--- config.mk ---
export PLATFORM = asap7
export DESIGN_NAME = pc_sequencer
export DESIGN_NICKNAME = d
export VERILOG_FILES = /design/src/rtl/pc_pkg.sv /design/src/rtl/pc_sequencer_mux2.sv /design/src/rtl/pc_sequencer.sv
export SDC_FILE = /design/constraint.sdc
export NUM_CORES = 1
export LEC_CHECK = 0
export BUFFER_PORTS_ARGS = -buffer_cell BUFx4_ASAP7_75t_R
export CORE_ASPECT_RATIO = 1.75
export CORE_MARGIN = 1
export CORE_UTILIZATION = 54
export CORNER = BC
export CTS_CLUSTER_DIAMETER = 30
export CTS_CLUSTER_SIZE = 14
export DETAILED_ROUTE_END_ITERATION = 10
export GPL_TIMING_DRIVEN = 0
export PLACE_DENSITY = 0.79
export SYNTH_ARGS = -nofsm -noshare
export SYNTH_HDL_FRONTEND = slang
export SYNTH_SLANG_ARGS = --single-unit
--- constraint.sdc ---
# times in ps, capacitances in fF
create_clock -name clk -period 224 [get_ports clk]
set_input_delay 11.2 -clock clk [delete_from_list [all_inputs] [get_ports clk]]
set_output_delay 11.2 -clock clk [all_outputs]
set_load 2 [all_outputs]
--- src/rtl/pc_pkg.sv ---
// Shared definitions for the program-counter sequencer: default widths and FSM state encoding.
package pc_pkg;

  localparam int unsigned AddrWDefault = 6;
  localparam int unsigned CntWDefault  = 8;

  // Encodings are visible on the debug state port, so values are fixed.
  typedef enum logic [1:0] {
    StIdle  = 2'd0,
    StFetch = 2'd1,
    StExec  = 2'd2,
    StHalt  = 2'd3
  } pc_state_e;

endpackage

--- src/rtl/pc_sequencer_mux2.sv ---
// Plain 2:1 mux used for next-PC selection (6 bits wide by default).
module pc_sequencer_mux2 #(
  parameter int unsigned W = 6
) (
  input  logic [W-1:0] d0,
  input  logic [W-1:0] d1,
  input  logic         s,
  output logic [W-1:0] y
);

  // s=1 selects d1, otherwise d0.
  always_comb begin
    y = s ? d1 : d0;
  end

endmodule

--- src/rtl/pc_sequencer.sv ---
// Program-counter sequencer: IDLE/FETCH/EXEC/HALT FSM with a one-deep jump request slot,
// wrap detection and a saturating retired-step counter.
module pc_sequencer
  import pc_pkg::*;
#(
  parameter int unsigned ADDR_W = AddrWDefault,
  parameter int unsigned CNT_W  = CntWDefault
) (
  input  logic              clk,
  input  logic              rst,
  input  logic              start,
  input  logic              halt,
  input  logic              resume,
  input  logic              jump_req,
  input  logic [ADDR_W-1:0] jump_addr,
  output logic              jump_ack,
  output logic              jump_busy,
  output logic [ADDR_W-1:0] pc,
  output logic              pc_valid,
  output logic              sel,
  output logic              wrap,
  output logic [CNT_W-1:0]  step_cnt,
  output logic [1:0]        state
);

  pc_state_e         state_q, state_d;
  logic [ADDR_W-1:0] pc_q, pc_d;
  logic [ADDR_W-1:0] tgt_q, tgt_d;
  logic              pend_q, pend_d;
  logic [CNT_W-1:0]  cnt_q, cnt_d;

  logic              in_exec;
  logic              sel_int;
  logic [ADDR_W-1:0] pc_inc;
  logic [ADDR_W-1:0] pc_next;

  assign in_exec = (state_q == StExec);
  assign sel_int = in_exec & pend_q;
  assign pc_inc  = pc_q + {{(ADDR_W-1){1'b0}}, 1'b1};

  pc_sequencer_mux2 #(
    .W (ADDR_W)
  ) u_next_pc_mux (
    .d0 (pc_inc),
    .d1 (tgt_q),
    .s  (sel_int),
    .y  (pc_next)
  );

  // Next-state logic for the FSM, PC, jump slot and step counter.
  always_comb begin
    state_d = state_q;
    pc_d    = pc_q;
    tgt_d   = tgt_q;
    pend_d  = pend_q;
    cnt_d   = cnt_q;

    unique case (state_q)
      StIdle:  if (start) state_d = StFetch;
      StFetch: state_d = StExec;
      StExec: begin
        pc_d    = pc_next;
        state_d = halt ? StHalt : StFetch;
        if (cnt_q != {CNT_W{1'b1}}) cnt_d = cnt_q + {{(CNT_W-1){1'b0}}, 1'b1};
      end
      StHalt:  if (resume) state_d = StFetch;
      default: state_d = StIdle;
    endcase

    // A consuming EXEC clears the slot; a new request is only taken into an empty slot,
    // so a request in the consuming cycle is dropped.
    if (sel_int) begin
      pend_d = 1'b0;
    end else if (!pend_q && jump_req) begin
      pend_d = 1'b1;
      tgt_d  = jump_addr;
    end
  end

  // State registers with synchronous reset.
  always_ff @(posedge clk) begin
    if (rst) begin
      state_q <= StIdle;
      pc_q    <= '0;
      tgt_q   <= '0;
      pend_q  <= 1'b0;
      cnt_q   <= '0;
    end else begin
      state_q <= state_d;
      pc_q    <= pc_d;
      tgt_q   <= tgt_d;
      pend_q  <= pend_d;
      cnt_q   <= cnt_d;
    end
  end

  // Outputs are forced low for as long as reset is held.
  always_comb begin
    jump_ack  = ~rst & sel_int;
    sel       = ~rst & sel_int;
    wrap      = ~rst & in_exec & ~pend_q & (&pc_q);
    jump_busy = ~rst & pend_q;
    pc_valid  = ~rst & (state_q == StFetch);
    pc        = rst ? '0 : pc_q;
    step_cnt  = rst ? '0 : cnt_q;
    state     = rst ? 2'b00 : state_q;
  end

endmodule
After elaboration in Yosys (flattened, before gate mapping)
Cells that the tools add are included.

Output and inout port bits: 21. Input port bits: 12. Logic and storage cells: 39. Register bits: 23.

Add/sub/neg operators: 2. Bitwise logic cells: 10. Reductions and logical operators: 8. Equality and inequality tests: 6. Mux-type cells: 8.

Operators with widths (count): 6-bit two-way mux (2); 8-bit by 1-bit adder with 8-bit output (second input constant) (1); 2-bit two-way mux (4); 8-bit two-way mux (1); 8-bit != test (second input constant) (1); 2-bit case mux with 4 select lines (1); 1-bit bitwise AND (7); 6-bit by 1-bit adder with 6-bit output (second input constant) (1); 2-bit AND reduction (3); 6-bit AND reduction (1); 2-bit equality test (second input constant) (2); 2-bit != test (second input constant) (2); 1-bit inverter (3); 2-bit by 1-bit equality test with 1-bit output (second input constant) (1); 2-bit logical NOT (1); 2-bit OR reduction (1); 1-bit logical AND (1); 1-bit logical NOT (1).

Depth between registers and ports, before layout
Gate-level depths: netlist (run 1).

Depth after elaboration: 4. Gate-level depth with buffers: 5. Mapped depth without buffers: 4.

Cells and area by module
Synthesis (run 1) repeated with hierarchy kept, for this count alone.

Cells, all modules: 154. Area total of the unflattened synthesis: 19.056 um^2.

Modules (own cells, without submodules): pc_sequencer (sequential area each 6.707 um^2, area each 17.860 um^2, instances 1, cells each 141); pc_sequencer_mux2 (sequential area each 0.000 um^2, area each 1.196 um^2, instances 1, cells each 13).

Least setup slack after synthesis (run 1)
No wires, ideal clock.

Path type: reg-to-reg. Start: register cnt_q[3]. End: register cnt_q[1]. Slack: 59.0 ps. Arrival time: 154.9 ps. Cell stages (with the launch flop): 5. Clock period less this slack: 165.0 ps. Setup time: 10.1 ps. Cell sequence: DFFHQNx1 OR4x2 OA211x2 AO21x1 OA211x2.

Longest elaborated chain between the ends: 2.

RTL lines: start, declared (line pc_sequencer.sv:30) `logic [CNT_W-1:0] cnt_q, cnt_d;`; start signal, assigned (line pc_sequencer.sv:93) `cnt_q <= cnt_d;`; 8-bit != test (line pc_sequencer.sv:64) `if (cnt_q != {CNT_W{1'b1}}) cnt_d = cnt_q + {{(CNT_W-1){1'b0}}, 1'b1};`; 2-bit AND reduction (no line).

Every way passes these cells. A chain may end at the register's enable or synchronous reset.

Worst setup path in the final report (run 1)
Start: register state_q[1]. End: output port wrap.

Longest elaborated chain between the ends: 4.

RTL lines: start, declared (line pc_sequencer.sv:26) `pc_state_e state_q, state_d;`; start signal, assigned (line pc_sequencer.sv:83) `state_q <= StIdle;`; start signal, assigned (line pc_sequencer.sv:89) `state_q <= state_d;`; 2-bit equality test (line pc_sequencer.sv:37) `assign in_exec = (state_q == StExec);`; 1-bit bitwise AND (3 in series) (line pc_sequencer.sv:101) `wrap = ~rst & in_exec & ~pend_q & (&pc_q);`; end, declared (line pc_sequencer.sv:21) `output logic wrap,`.

Every way passes these cells.

==> results of run 1 <==
## placed cells by master, fill, tap and decap left out, types with 2 or more instances in the layout
| master | n |
|---|---|
| OAI21x1 | 4 |
| DFFHQNx1 | 23 |
| BUFx4 | 31 |
| NOR3x1 | 2 |
| OR3x1 | 3 |
| OA21x2 | 3 |
| NAND2x1 | 10 |
| OR5x1 | 2 |
| OR4x1 | 5 |
| AO32x1 | 3 |
| AND3x1 | 7 |
| INVx1 | 14 |
| AND2x2 | 5 |
| NOR2x1 | 21 |
| AND5x1 | 3 |
| AOI211x1 | 2 |
| AO21x1 | 5 |
| BUFx2 | 20 |
| BUFx3 | 2 |
| AOI21x1 | 2 |
| OA211x2 | 11 |
## worst paths after layout
kind	start	to	slack, ps
worst max-delay path	state_q[1]$_SDFFE_PP0P_	wrap	9
worst min-delay path	start	state_q[0]$_SDFFE_PP0P_	2
worst max register to register	cnt_q[3]$_SDFFE_PP0P_	cnt_q[1]$_SDFFE_PP0P_	55
worst min register to register	cnt_q[6]$_SDFFE_PP0P_	cnt_q[6]$_SDFFE_PP0P_	50
## sequential cells by signal, indices dropped and copies added (netlist names)
register	flops
tgt_q	6
pend_q	1
state_q	2
pc_q	6
cnt_q	8
## through the flow
| stage | instances | utilization, % | hold WS [ps] | instance area, µm² |
|---|---|---|---|---|
| after floorplan | 144 | - | 16.3 | 18.2 |
| after global placement | 231 | 70.4 | 34.4 | 23.0 |
| after detailed placement | 231 | 70.4 | 34.8 | 23.0 |
| after CTS | 242 | 72.9 | 1.28 | 23.8 |
| after global routing | 243 | 73.1 | 1.50 | 23.9 |
| final | 243 | 73.1 | 1.92 | 23.9 |
## worst min-delay path: stages
cell and delay (ps):
BUFx4 15, AO21x1 13, AND2x2 13
## area by class of cell
class / count / area (µm²) / area share (%)
inverter: 15 / 0.714 / 2.99
clock buffer: 4 / 0.292 / 1.22
tap: 56 / 1.63 / 6.84
buffer: 10 / 0.758 / 3.17
multi-input combinational: 96 / 10.0 / 42.0
timing repair buffer: 39 / 3.75 / 15.7
sequential: 23 / 6.71 / 28.1
## report_power, final
| group | leakage [µW] | switching [µW] | total (µW) | internal (µW) |
|---|---|---|---|---|
| Clock | 0.000174 | 48.2 | 72.3 | 24.0 |
| Sequential | 0.00375 | 5.68 | 168 | 162 |
| Combinational | 0.0103 | 29.9 | 58.3 | 28.4 |
| Total | 0.0143 | 83.8 | 298 | 214 |
## cell families after synthesis
kind of cell    after synthesis
flops                        23
simple gates                 61
buf+inv                      25
xor+xnor                      2
compound gates               33
## per-layer routing
layer / vias up / share of wire [%] / global-route usage (%)
M7: - / 0 / 0
M6: 0 / 0 / 0
M5: 0 / 3.8 / 2.59
M4: 22 / 5.1 / 2.08
M3: 65 / 59 / 19.5
M2: 760 / 32 / 13.1
M1: 590 / - / -
==> flow_summary.yaml, run 1 <==
logic_synthesis:
  post-synth-top-count-cell: "DFFHQNx1"
  synth-compound-area-share_pct: 21.5
  yosys-top-cells-area: "DFFHQNx1, NOR2x1, OA211x2"
  synth_cells: 144
  synth_simple_gate_area_share_pct: 31.8
  synth_area_um2: 18.2
  synth_adder_area_share_pct: 0
  synth_seq_cells: 23
  async_reset_ff_share_pct: 0
  ys_types: 29
  ys_warn_count: 1
  synth_flop_cell: "DFFHQNx1"
  yosysTopAreaCellShare_pct: 36.8
  synth_comb_area_leader: "simple AND/OR/NAND/NOR gates"
  ys_seq_area_share_pct: 36.8
  synth_xor_area_share_pct: 1.76
  syn_nets: 156
  synth_common_cells: "DFFHQNx1, NOR2x1, INVx1"
  synth_top_area_cell: "DFFHQNx1"
  avgSynthCellArea_um2: 0.126
cts:
  clk_path_buf_depth: 2
  cts.sinks: 23
  cts_setup_buffers: 0
  clk_latency_ps: 37
  htree_levels: 1
  ctsHoldBuffers: 7
  cts_tree: "done"
  clkSlewWorstSetupHoldPaths_ps: 30
  ctsResizeCount: 0
  cts_buffers: 3
  cts_root_buf: "BUFx2"
worst_setup_path:
  path_cells: "BUFx3, INVx5, AND2x2, AND5x1, AND3x1, BUFx4"
  path_max_fanout: 9
  crit_path_max_incr_delay_ps: 39
  worstSetupStartpointType: "register"
  worstSetupPathDepth: 6
  critPathBufInv: 3
  path_delay_family: "simple AND/OR/NAND/NOR gates"
  criticalPathCategory: "reg -> out"
  critPathArrivalTime_ps: 204
  r2r_cells: 4
  required_ps: 213
  cp-end-kind: "primary output"
  cpMaxStageDelayCell: "DFFHQNx1"
sta:
  max-slew-margin-rel_pct: 86.4
  fmax_mhz: 4650
  fin_crit_sh_pct: 96.1
  tightestPinTransition_ps: 43.6
  min_period_ps: 215
  slew_violations: 0
  rsz0062_at_grt: "false"
  hold_violations: 0
  fin_setup_tns_ps: 0
  setup_viol: 0
  setup_ws_ps: 8.80
  finalClockSkew_ps: 3.66
route:
  wl_m3_um: 218
  drt_iter0_drc: 26
  totalWireLength_um: 371
  drc: 0
  vias: 1437
  via_per_inst: 5.91
  first_pass_iters: 4
  wl_m2_um: 119
  wl_per_cell_um: 1.53
  wl_m4_um: 19
  drtAntennaViolNets: 0
floorplanning:
  core-area_um2: 32.7
  die_y_um: 9.68
  ios: 33
  start_util_pct: 55.8
  dieWidth_um: 6.39
  placementRows: 28
  die_area_um2: 61.9
grt:
  grt_start_max_net_pins: 13
  grt_usage_pct: 7.81
  grt_pass1_wl_um: 623
  grt-ovfl-total: 0
  grt_pass1_vias: 1417
power_and_ir_drop:
  p_leak_uw: 0.0143
  vdd_drop_max_uv: 3840
  p_per_area_nw_per_um2: 12500
  p_total_uw: 298
run_status:
  status: "complete, no violations"
job:
  cap_violations: 0
final_layout:
  drive_above_1_share_pct: 41.7
  nets: 200
  num_antenna_cells: 0
  fillCellCount: 190
  area_growth_pct: 31.1
place:
  globalplace.congestion: 0.525
  port_buffers: 31
  dp_hpwl_um: 292
  place_ws_ps: 51.4
hold_path:
  worstHoldPathCells: 3
  min_path_type: "in -> reg"
Note: power is estimated with default switching activity, not from simulation.
==> run 2, diff against run 1 <==
--- a/config.mk
+++ b/config.mk
@@ -8,13 +8,13 @@
 export BUFFER_PORTS_ARGS = -buffer_cell BUFx4_ASAP7_75t_R
 export CORE_ASPECT_RATIO = 1.75
 export CORE_MARGIN = 1
-export CORE_UTILIZATION = 54
+export CORE_UTILIZATION = 58
 export CORNER = BC
 export CTS_CLUSTER_DIAMETER = 30
 export CTS_CLUSTER_SIZE = 14
 export DETAILED_ROUTE_END_ITERATION = 10
 export GPL_TIMING_DRIVEN = 0
-export PLACE_DENSITY = 0.79
+export PLACE_DENSITY = 0.84
 export SYNTH_ARGS = -nofsm -noshare
 export SYNTH_HDL_FRONTEND = slang
 export SYNTH_SLANG_ARGS = --single-unit
==> constraint.sdc (replaced) <==
# times in ps, capacitances in fF
create_clock -name clk -period 270 [get_ports clk]
set_input_delay 13.5 -clock clk [delete_from_list [all_inputs] [get_ports clk]]
set_output_delay 13.5 -clock clk [all_outputs]
set_load 2 [all_outputs]
==> run 2 against run 1 <==
Net effect:
- wire length rose by 0.27%
- via count fell by 0.35%
- worst hold slack improved by 2.1 ps
- final area rose by 0.12%
- core utilization rose by 5.8 points
- global-route usage rose by 0.48 points
- total power fell by 10%
- combinational power fell by 17%
- flip-flop and latch count did not move
- final cell count fell by 1.2%
- non-clock buffer count fell by 1
==> flow_summary.yaml, run 2 (synthesis results as in run 1) <==
cts:
  clk_path_buf_depth: 2
  cts_buffers: 3
  cts.sinks: 23
  clk_latency_ps: 37
  ctsResizeCount: 0
  cts_root_buf: "BUFx2"
  htree_levels: 1
  cts_tree: "done"
  clkSlewWorstSetupHoldPaths_ps: 28
grt:
  grt-ovfl-total: 0
  gr-usage-m2_pct: 15.0
  grt_start_max_net_pins: 14
  grt_busiest_layer: "M3"
  grt_use_m4_pct: 2.47
  grt_pass1_vias: 1397
  grt_use_m3_pct: 19.3
  grt_usage_pct: 8.29
  grt_pass1_wl_um: 606
sta:
  hold_violations: 0
  min_period_ps: 217
  slew_violations: 0
  max-slew-margin-rel_pct: 86.0
  setup_viol: 0
  rsz0062_at_grt: "false"
  fmax_mhz: 4610
  fin_crit_sh_pct: 80.4
  finalClockSkew_ps: 3.46
  fin_setup_tns_ps: 0
  tightestPinTransition_ps: 44.9
place:
  dp_hpwl_um: 293
  globalplace.congestion: 0.565
  port_buffers: 31
  dpl_cell_area_um2: 22.9
  dp_cells: 229
final_layout:
  drive_above_1_share_pct: 41.4
  layout_common_cells: "BUFx4, DFFHQNx1, NOR2x1"
  final_cells: 240
  regMostFlops: "cnt_q"
  largest_reg_flops: 8
  fillCellCount: 167
  fin_area_um2: 23.9
  area_growth_pct: 31.3
  nets: 199
  num_antenna_cells: 0
  reg_top3: "cnt_q x8, pc_q x6, tgt_q x6"
  final_common_cell: "BUFx4"
route:
  wl_m2_um: 118
  wl_per_cell_um: 1.55
  via_per_inst: 5.97
  drc: 0
  vias: 1432
  totalWireLength_um: 372
  first_pass_iters: 4
  drt_iter0_drc: 36
  drtAntennaViolNets: 0
  wl_m4_um: 28
  wl_m3_um: 212
worst_setup_path:
  path_max_fanout: 9
  cpMaxStageDelayCell: "DFFHQNx1"
  path_cells: "BUFx3, INVx5, AND2x2, AND5x1, AND3x1, BUFx4"
  cp-end-kind: "primary output"
  crit_path_max_incr_delay_ps: 39
  criticalPathCategory: "reg -> out"
  r2r_start: "cnt_q[3]$_SDFFE_PP0P_"
  path_delay_family: "simple AND/OR/NAND/NOR gates"
  required_ps: 257
  critPathBufInv: 3
  worstSetupStartpointType: "register"
  critPathArrivalTime_ps: 204
  setup.worst_path.start: "state_q[1]$_SDFFE_PP0P_"
floorplanning:
  placementRows: 27
  die_area_um2: 58.7
  start_util_pct: 60.1
  die_y_um: 9.41
  core-area_um2: 30.3
  ios: 33
  dieWidth_um: 6.24
hold_path:
  min_path_type: "in -> reg"
  min_from: "halt"
run_status:
  status: "complete, no violations"
power_and_ir_drop:
  vdd_drop_max_uv: 2890
  p_leak_uw: 0.0144
  p_per_area_nw_per_um2: 11200
job:
  cap_violations: 0
-- run 2: cell types whose count changed in the layout (fill, tap and decap cells not counted) --
cell / before / now
BUFx2: 20 / 18
BUFx12: 0 / 1
-- run 2: cell type report --
| type | instances | area (µm²) | share of cell area [%] |
|---|---|---|---|
| Sequential cell | 23 | 6.71 | 28.0 |
| Clock buffer | 4 | 0.452 | 1.89 |
| Buffer | 10 | 0.758 | 3.17 |
| Tap cell | 54 | 1.57 | 6.59 |
| Multi-Input combinational cell | 96 | 10.0 | 42.0 |
| Inverter | 15 | 0.714 | 2.99 |
| Timing Repair Buffer | 38 | 3.67 | 15.4 |
-- run 2: worst paths after layout --
| path | end | slack (ps) | cells after the start |
|---|---|---|---|
| setup / recovery | wrap | 53 | 6 |
| hold / removal | state_q[1]$_SDFFE_PP0P_ | 4 | 3 |
| setup reg to reg | cnt_q[1]$_SDFFE_PP0P_ | 102 | 4 |
| hold reg to reg | cnt_q[6]$_SDFFE_PP0P_ | 49 | 1 |
-- run 2: repair_timing --
action | 4_1_cts | 5_1_grt
endpoints found under the hold margin | 4 | 3
setup buffers | 0 | 0
hold buffers | 4 | 3
-- run 2: per-stage QoR --
stage               total power, µW  setup WS, ps  utilization (%)  hold WS (ps)
CTS                             268          54.0             78.2         0.608
floorplan                       177           105                -          18.6
detailed placement              190          97.4             75.7          37.0
global route                    275          47.6             78.9          3.42
finish                          269          53.0             78.9          4.01
global placement                189          98.9             75.7          36.7
-- run 2: worst min-delay path, delay by kind of cell --
kind / cells / cell delay (ps)
buffers and inverters: 1 / 15
AO/OA/AOI/OAI: 1 / 14
AND/OR/NAND/NOR: 1 / 11
-- run 2: layer usage --
layer / up-vias / part of all wire (%)
M7: - / 0
M6: 0 / 0
M2: 754 / 32
M1: 588 / -
M4: 22 / 7.5
M3: 68 / 57
M5: 0 / 3.2
-- run 2: power breakdown --
part	leakage, µW	switching [µW]	internal [µW]	total (µW)
combinational	0.0103	24.8	23.3	48.1
clock	0.000359	40.9	40.3	81.2
sequential	0.00375	4.71	134	139
total	0.0144	70.4	198	269
==> run 3, diff against run 2 <==
--- a/config.mk
+++ b/config.mk
@@ -5,16 +5,17 @@
 export SDC_FILE = /design/constraint.sdc
 export NUM_CORES = 1
 export LEC_CHECK = 0
+export ABC_AREA = 1
 export BUFFER_PORTS_ARGS = -buffer_cell BUFx4_ASAP7_75t_R
 export CORE_ASPECT_RATIO = 1.75
 export CORE_MARGIN = 1
-export CORE_UTILIZATION = 58
+export CORE_UTILIZATION = 54
 export CORNER = BC
 export CTS_CLUSTER_DIAMETER = 30
 export CTS_CLUSTER_SIZE = 14
 export DETAILED_ROUTE_END_ITERATION = 10
 export GPL_TIMING_DRIVEN = 0
-export PLACE_DENSITY = 0.84
+export PLACE_DENSITY = 0.78
 export SYNTH_ARGS = -nofsm -noshare
 export SYNTH_HDL_FRONTEND = slang
 export SYNTH_SLANG_ARGS = --single-unit
==> constraint.sdc (replaced) <==
# times in ps, capacitances in fF
create_clock -name clk -period 207 [get_ports clk]
set_input_delay 10.35 -clock clk [delete_from_list [all_inputs] [get_ports clk]]
set_output_delay 10.35 -clock clk [all_outputs]
set_load 2 [all_outputs]
==> run 3 against run 2 <==
Net effect:
- critical path depth down 1
- worst hold slack worse by 3.5 ps
- final area up 5.9%
- synthesized cell count up 6.9%
- register-to-register slack worse by 78 ps
- first-iteration DRC count down 69%
- clock power down 5.3%
- via count down 4.1%
- critical path type unchanged
- critical endpoint unchanged
- largest power group unchanged
==> flow_summary.yaml, run 3 <==
run_status:
  status: "complete, no violations"
route:
  wl_m4_um: 23
  drc: 0
  vias: 1374
  via_per_inst: 5.35
  drtAntennaViolNets: 0
  wl_m3_um: 196
  wl_m2_um: 107
  totalWireLength_um: 341
  drt_iter0_drc: 11
  first_pass_iters: 3
  wl_per_cell_um: 1.33
final_layout:
  final_cells: 257
  area_growth_pct: 30.2
  nets: 212
  drive_above_1_share_pct: 39.7
  largest_reg_flops: 8
  num_antenna_cells: 0
  reg_top3: "cnt_q x8, pc_q x6, tgt_q x6"
  layout_common_cells: "BUFx4, NOR2x1, DFFHQNx1"
  regMostFlops: "cnt_q"
  final_common_cell: "BUFx4"
power_and_ir_drop:
  p_switching_uw: 114
  seq_power_share_pct: 53.2
  p_leak_uw: 0.0149
  combinationalPowerShare_pct: 25.8
  switching_share_pct: 31.1
  p_per_area_nw_per_um2: 14400
  clkPwrFrac_pct: 21.0
  p_int_uw: 252
  vdd_drop_max_uv: 5250
logic_synthesis:
  ys_warn_count: 1
  synth_xor_area_share_pct: 3.37
  post-synth-top-count-cell: "NOR2x1"
  synth_area_um2: 19.5
  ys_types: 26
  ys_seq_area_share_pct: 34.5
  synth_flop_cell: "DFFHQNx1"
  syn_nets: 166
  synth_cells: 154
  yosysTopAreaCellShare_pct: 34.5
  synth-compound-area-share_pct: 23.2
  synth_top_area_cell: "DFFHQNx1"
  synth_common_cells: "NOR2x1, DFFHQNx1, NAND2x1"
  avgSynthCellArea_um2: 0.126
  synth_simple_gate_area_share_pct: 31.0
  async_reset_ff_share_pct: 0
  synth_adder_area_share_pct: 0
  synth_seq_cells: 23
  yosys-top-cells-area: "DFFHQNx1, NOR2x1, NAND2x1"
  synth_comb_area_leader: "simple AND/OR/NAND/NOR gates"
sta:
  finalClockSkew_ps: 3.36
  whs_ps: 0.529
  tightestPinTransition_ps: 78.9
  max-slew-margin-rel_pct: 75.3
  fin_setup_tns_ps: 0
  setup_viol: 0
  slew_violations: 0
  rsz0062_at_grt: "false"
  min_period_ps: 193
  hold_violations: 0
  fin_crit_sh_pct: 93.1
  fmax_mhz: 5190
place:
  dp_cells: 243
  dp_hpwl_um: 287
  globalplace.congestion: 0.536
  port_buffers: 31
floorplanning:
  die_y_um: 9.94
  placementRows: 29
  die_area_um2: 65.0
  start_util_pct: 55.4
  core-area_um2: 35.1
  dieWidth_um: 6.54
  ios: 33
cts:
  htree_levels: 1
  cts_setup_buffers: 0
  clk_path_buf_depth: 2
  clk_latency_ps: 36
  cts_root_buf: "BUFx2"
  cts.sinks: 23
  ctsResizeCount: 0
  cts_buffers: 3
  cts_tree: "done"
  clkSlewWorstSetupHoldPaths_ps: 29
grt:
  grt_usage_pct: 6.90
  grt_pass1_wl_um: 580
  grt_pass1_vias: 1462
  grt_start_max_net_pins: 13
  grt-ovfl-total: 0
worst_setup_path:
  critPathBufInv: 2
  cp-end-kind: "primary output"
  criticalPathCategory: "reg -> out"
  path_delay_family: "simple AND/OR/NAND/NOR gates"
  crit_path_max_incr_delay_ps: 49
  worstSetupStartpointType: "register"
  path_max_fanout: 8
  path_cells: "INVx2, NAND2x2, NOR2x1, AND4x1, BUFx4"
  cpMaxStageDelayCell: "DFFHQNx1"
  required_ps: 197
  critPathArrivalTime_ps: 182
job:
  cap_violations: 0
hold_path:
  min_path_type: "in -> reg"
[run 3: changes by cell type after synthesis, sizes merged, moves of 6 or more]
cell	previous run	this run
AOI21	2	13
NAND2	10	23
NOR2	21	28
OR4	6	0
[run 3: cell type report]
| cell class | instances | area [µm²] |
|---|---|---|
| Fill cell | 194 | 9.77 |
| Clock buffer | 4 | 0.292 |
| Sequential cell | 23 | 6.71 |
| Timing Repair Buffer | 41 | 3.89 |
| Inverter | 17 | 0.875 |
| Multi-Input combinational cell | 106 | 11.2 |
| Tap cell | 58 | 1.69 |
| Buffer | 8 | 0.685 |
[run 3: cells by family (layout without fill, tap and decap cells)]
family,after synthesis,in the layout
flops,23,23
compound gates,39,39
buf+inv,25,70
xor+xnor,4,4
simple gates,63,63
[run 3: stage by stage]
| stage | instance area (µm²) | utilization [%] | setup WS (ps) | total power, µW |
|---|---|---|---|---|
| 6_report | 25.3 | 72.2 | 14.2 | 366 |
| 3_5_place_dp | 24.3 | 69.3 | 29.2 | 291 |
| 2_1_floorplan | 19.4 | - | 44.0 | 268 |
| 4_1_cts | 25.3 | 72.2 | 15.4 | 367 |
| 3_3_place_gp | 24.3 | 69.3 | 31.0 | 290 |
| 5_1_grt | 25.3 | 72.2 | 7.99 | 376 |
[run 3: worst reg2reg max path, stage by stage, from the launching register on]
cell	delay (ps)
DFFHQNx1	54
NOR2x2	21
NAND2x2	21
OAI21x1	32
INVx4	21
OAI21x1	13
AOI21x1	11
[run 3: power by group through the flow]
stage / sequential (µW) / clock [µW] / combinational, µW
finish: 194 / 76.9 / 94.4
detailed placement: 201 / 0 / 90.0
CTS: 194 / 77.1 / 95.0
floorplan: 200 / 0 / 68.0
global placement: 201 / 0 / 88.8
global route: 195 / 81.8 / 98.5
[run 3: worst paths after layout]
check	end	from	slack [ps]	depth (start not counted)
setup reg to reg	cnt_q[5]$_SDFFE_PP0P_	cnt_q[1]$_SDFFE_PP0P_	24	6
hold reg to reg	cnt_q[3]$_SDFFE_PP0P_	cnt_q[3]$_SDFFE_PP0P_	42	1
hold / removal	cnt_q[7]$_SDFFE_PP0P_	rst	0.5	3
setup / recovery	wrap	state_q[1]$_SDFFE_PP0P_	14	5
[run 3: what timing repair did]
action | 4_1_cts | 5_1_grt
setup endpoints to repair | 0 | 0
hold buffers | 10 | 0
hold endpoints to repair | 9 | 0
[run 3: layer usage]
metal  share of wire (%)  global-route usage [%]
M2                    31                    11.5
M3                    57                    16.2
M7                     0                       0
M6                     0                       0
M5                   3.8                    2.76
M4                   6.7                    2.30
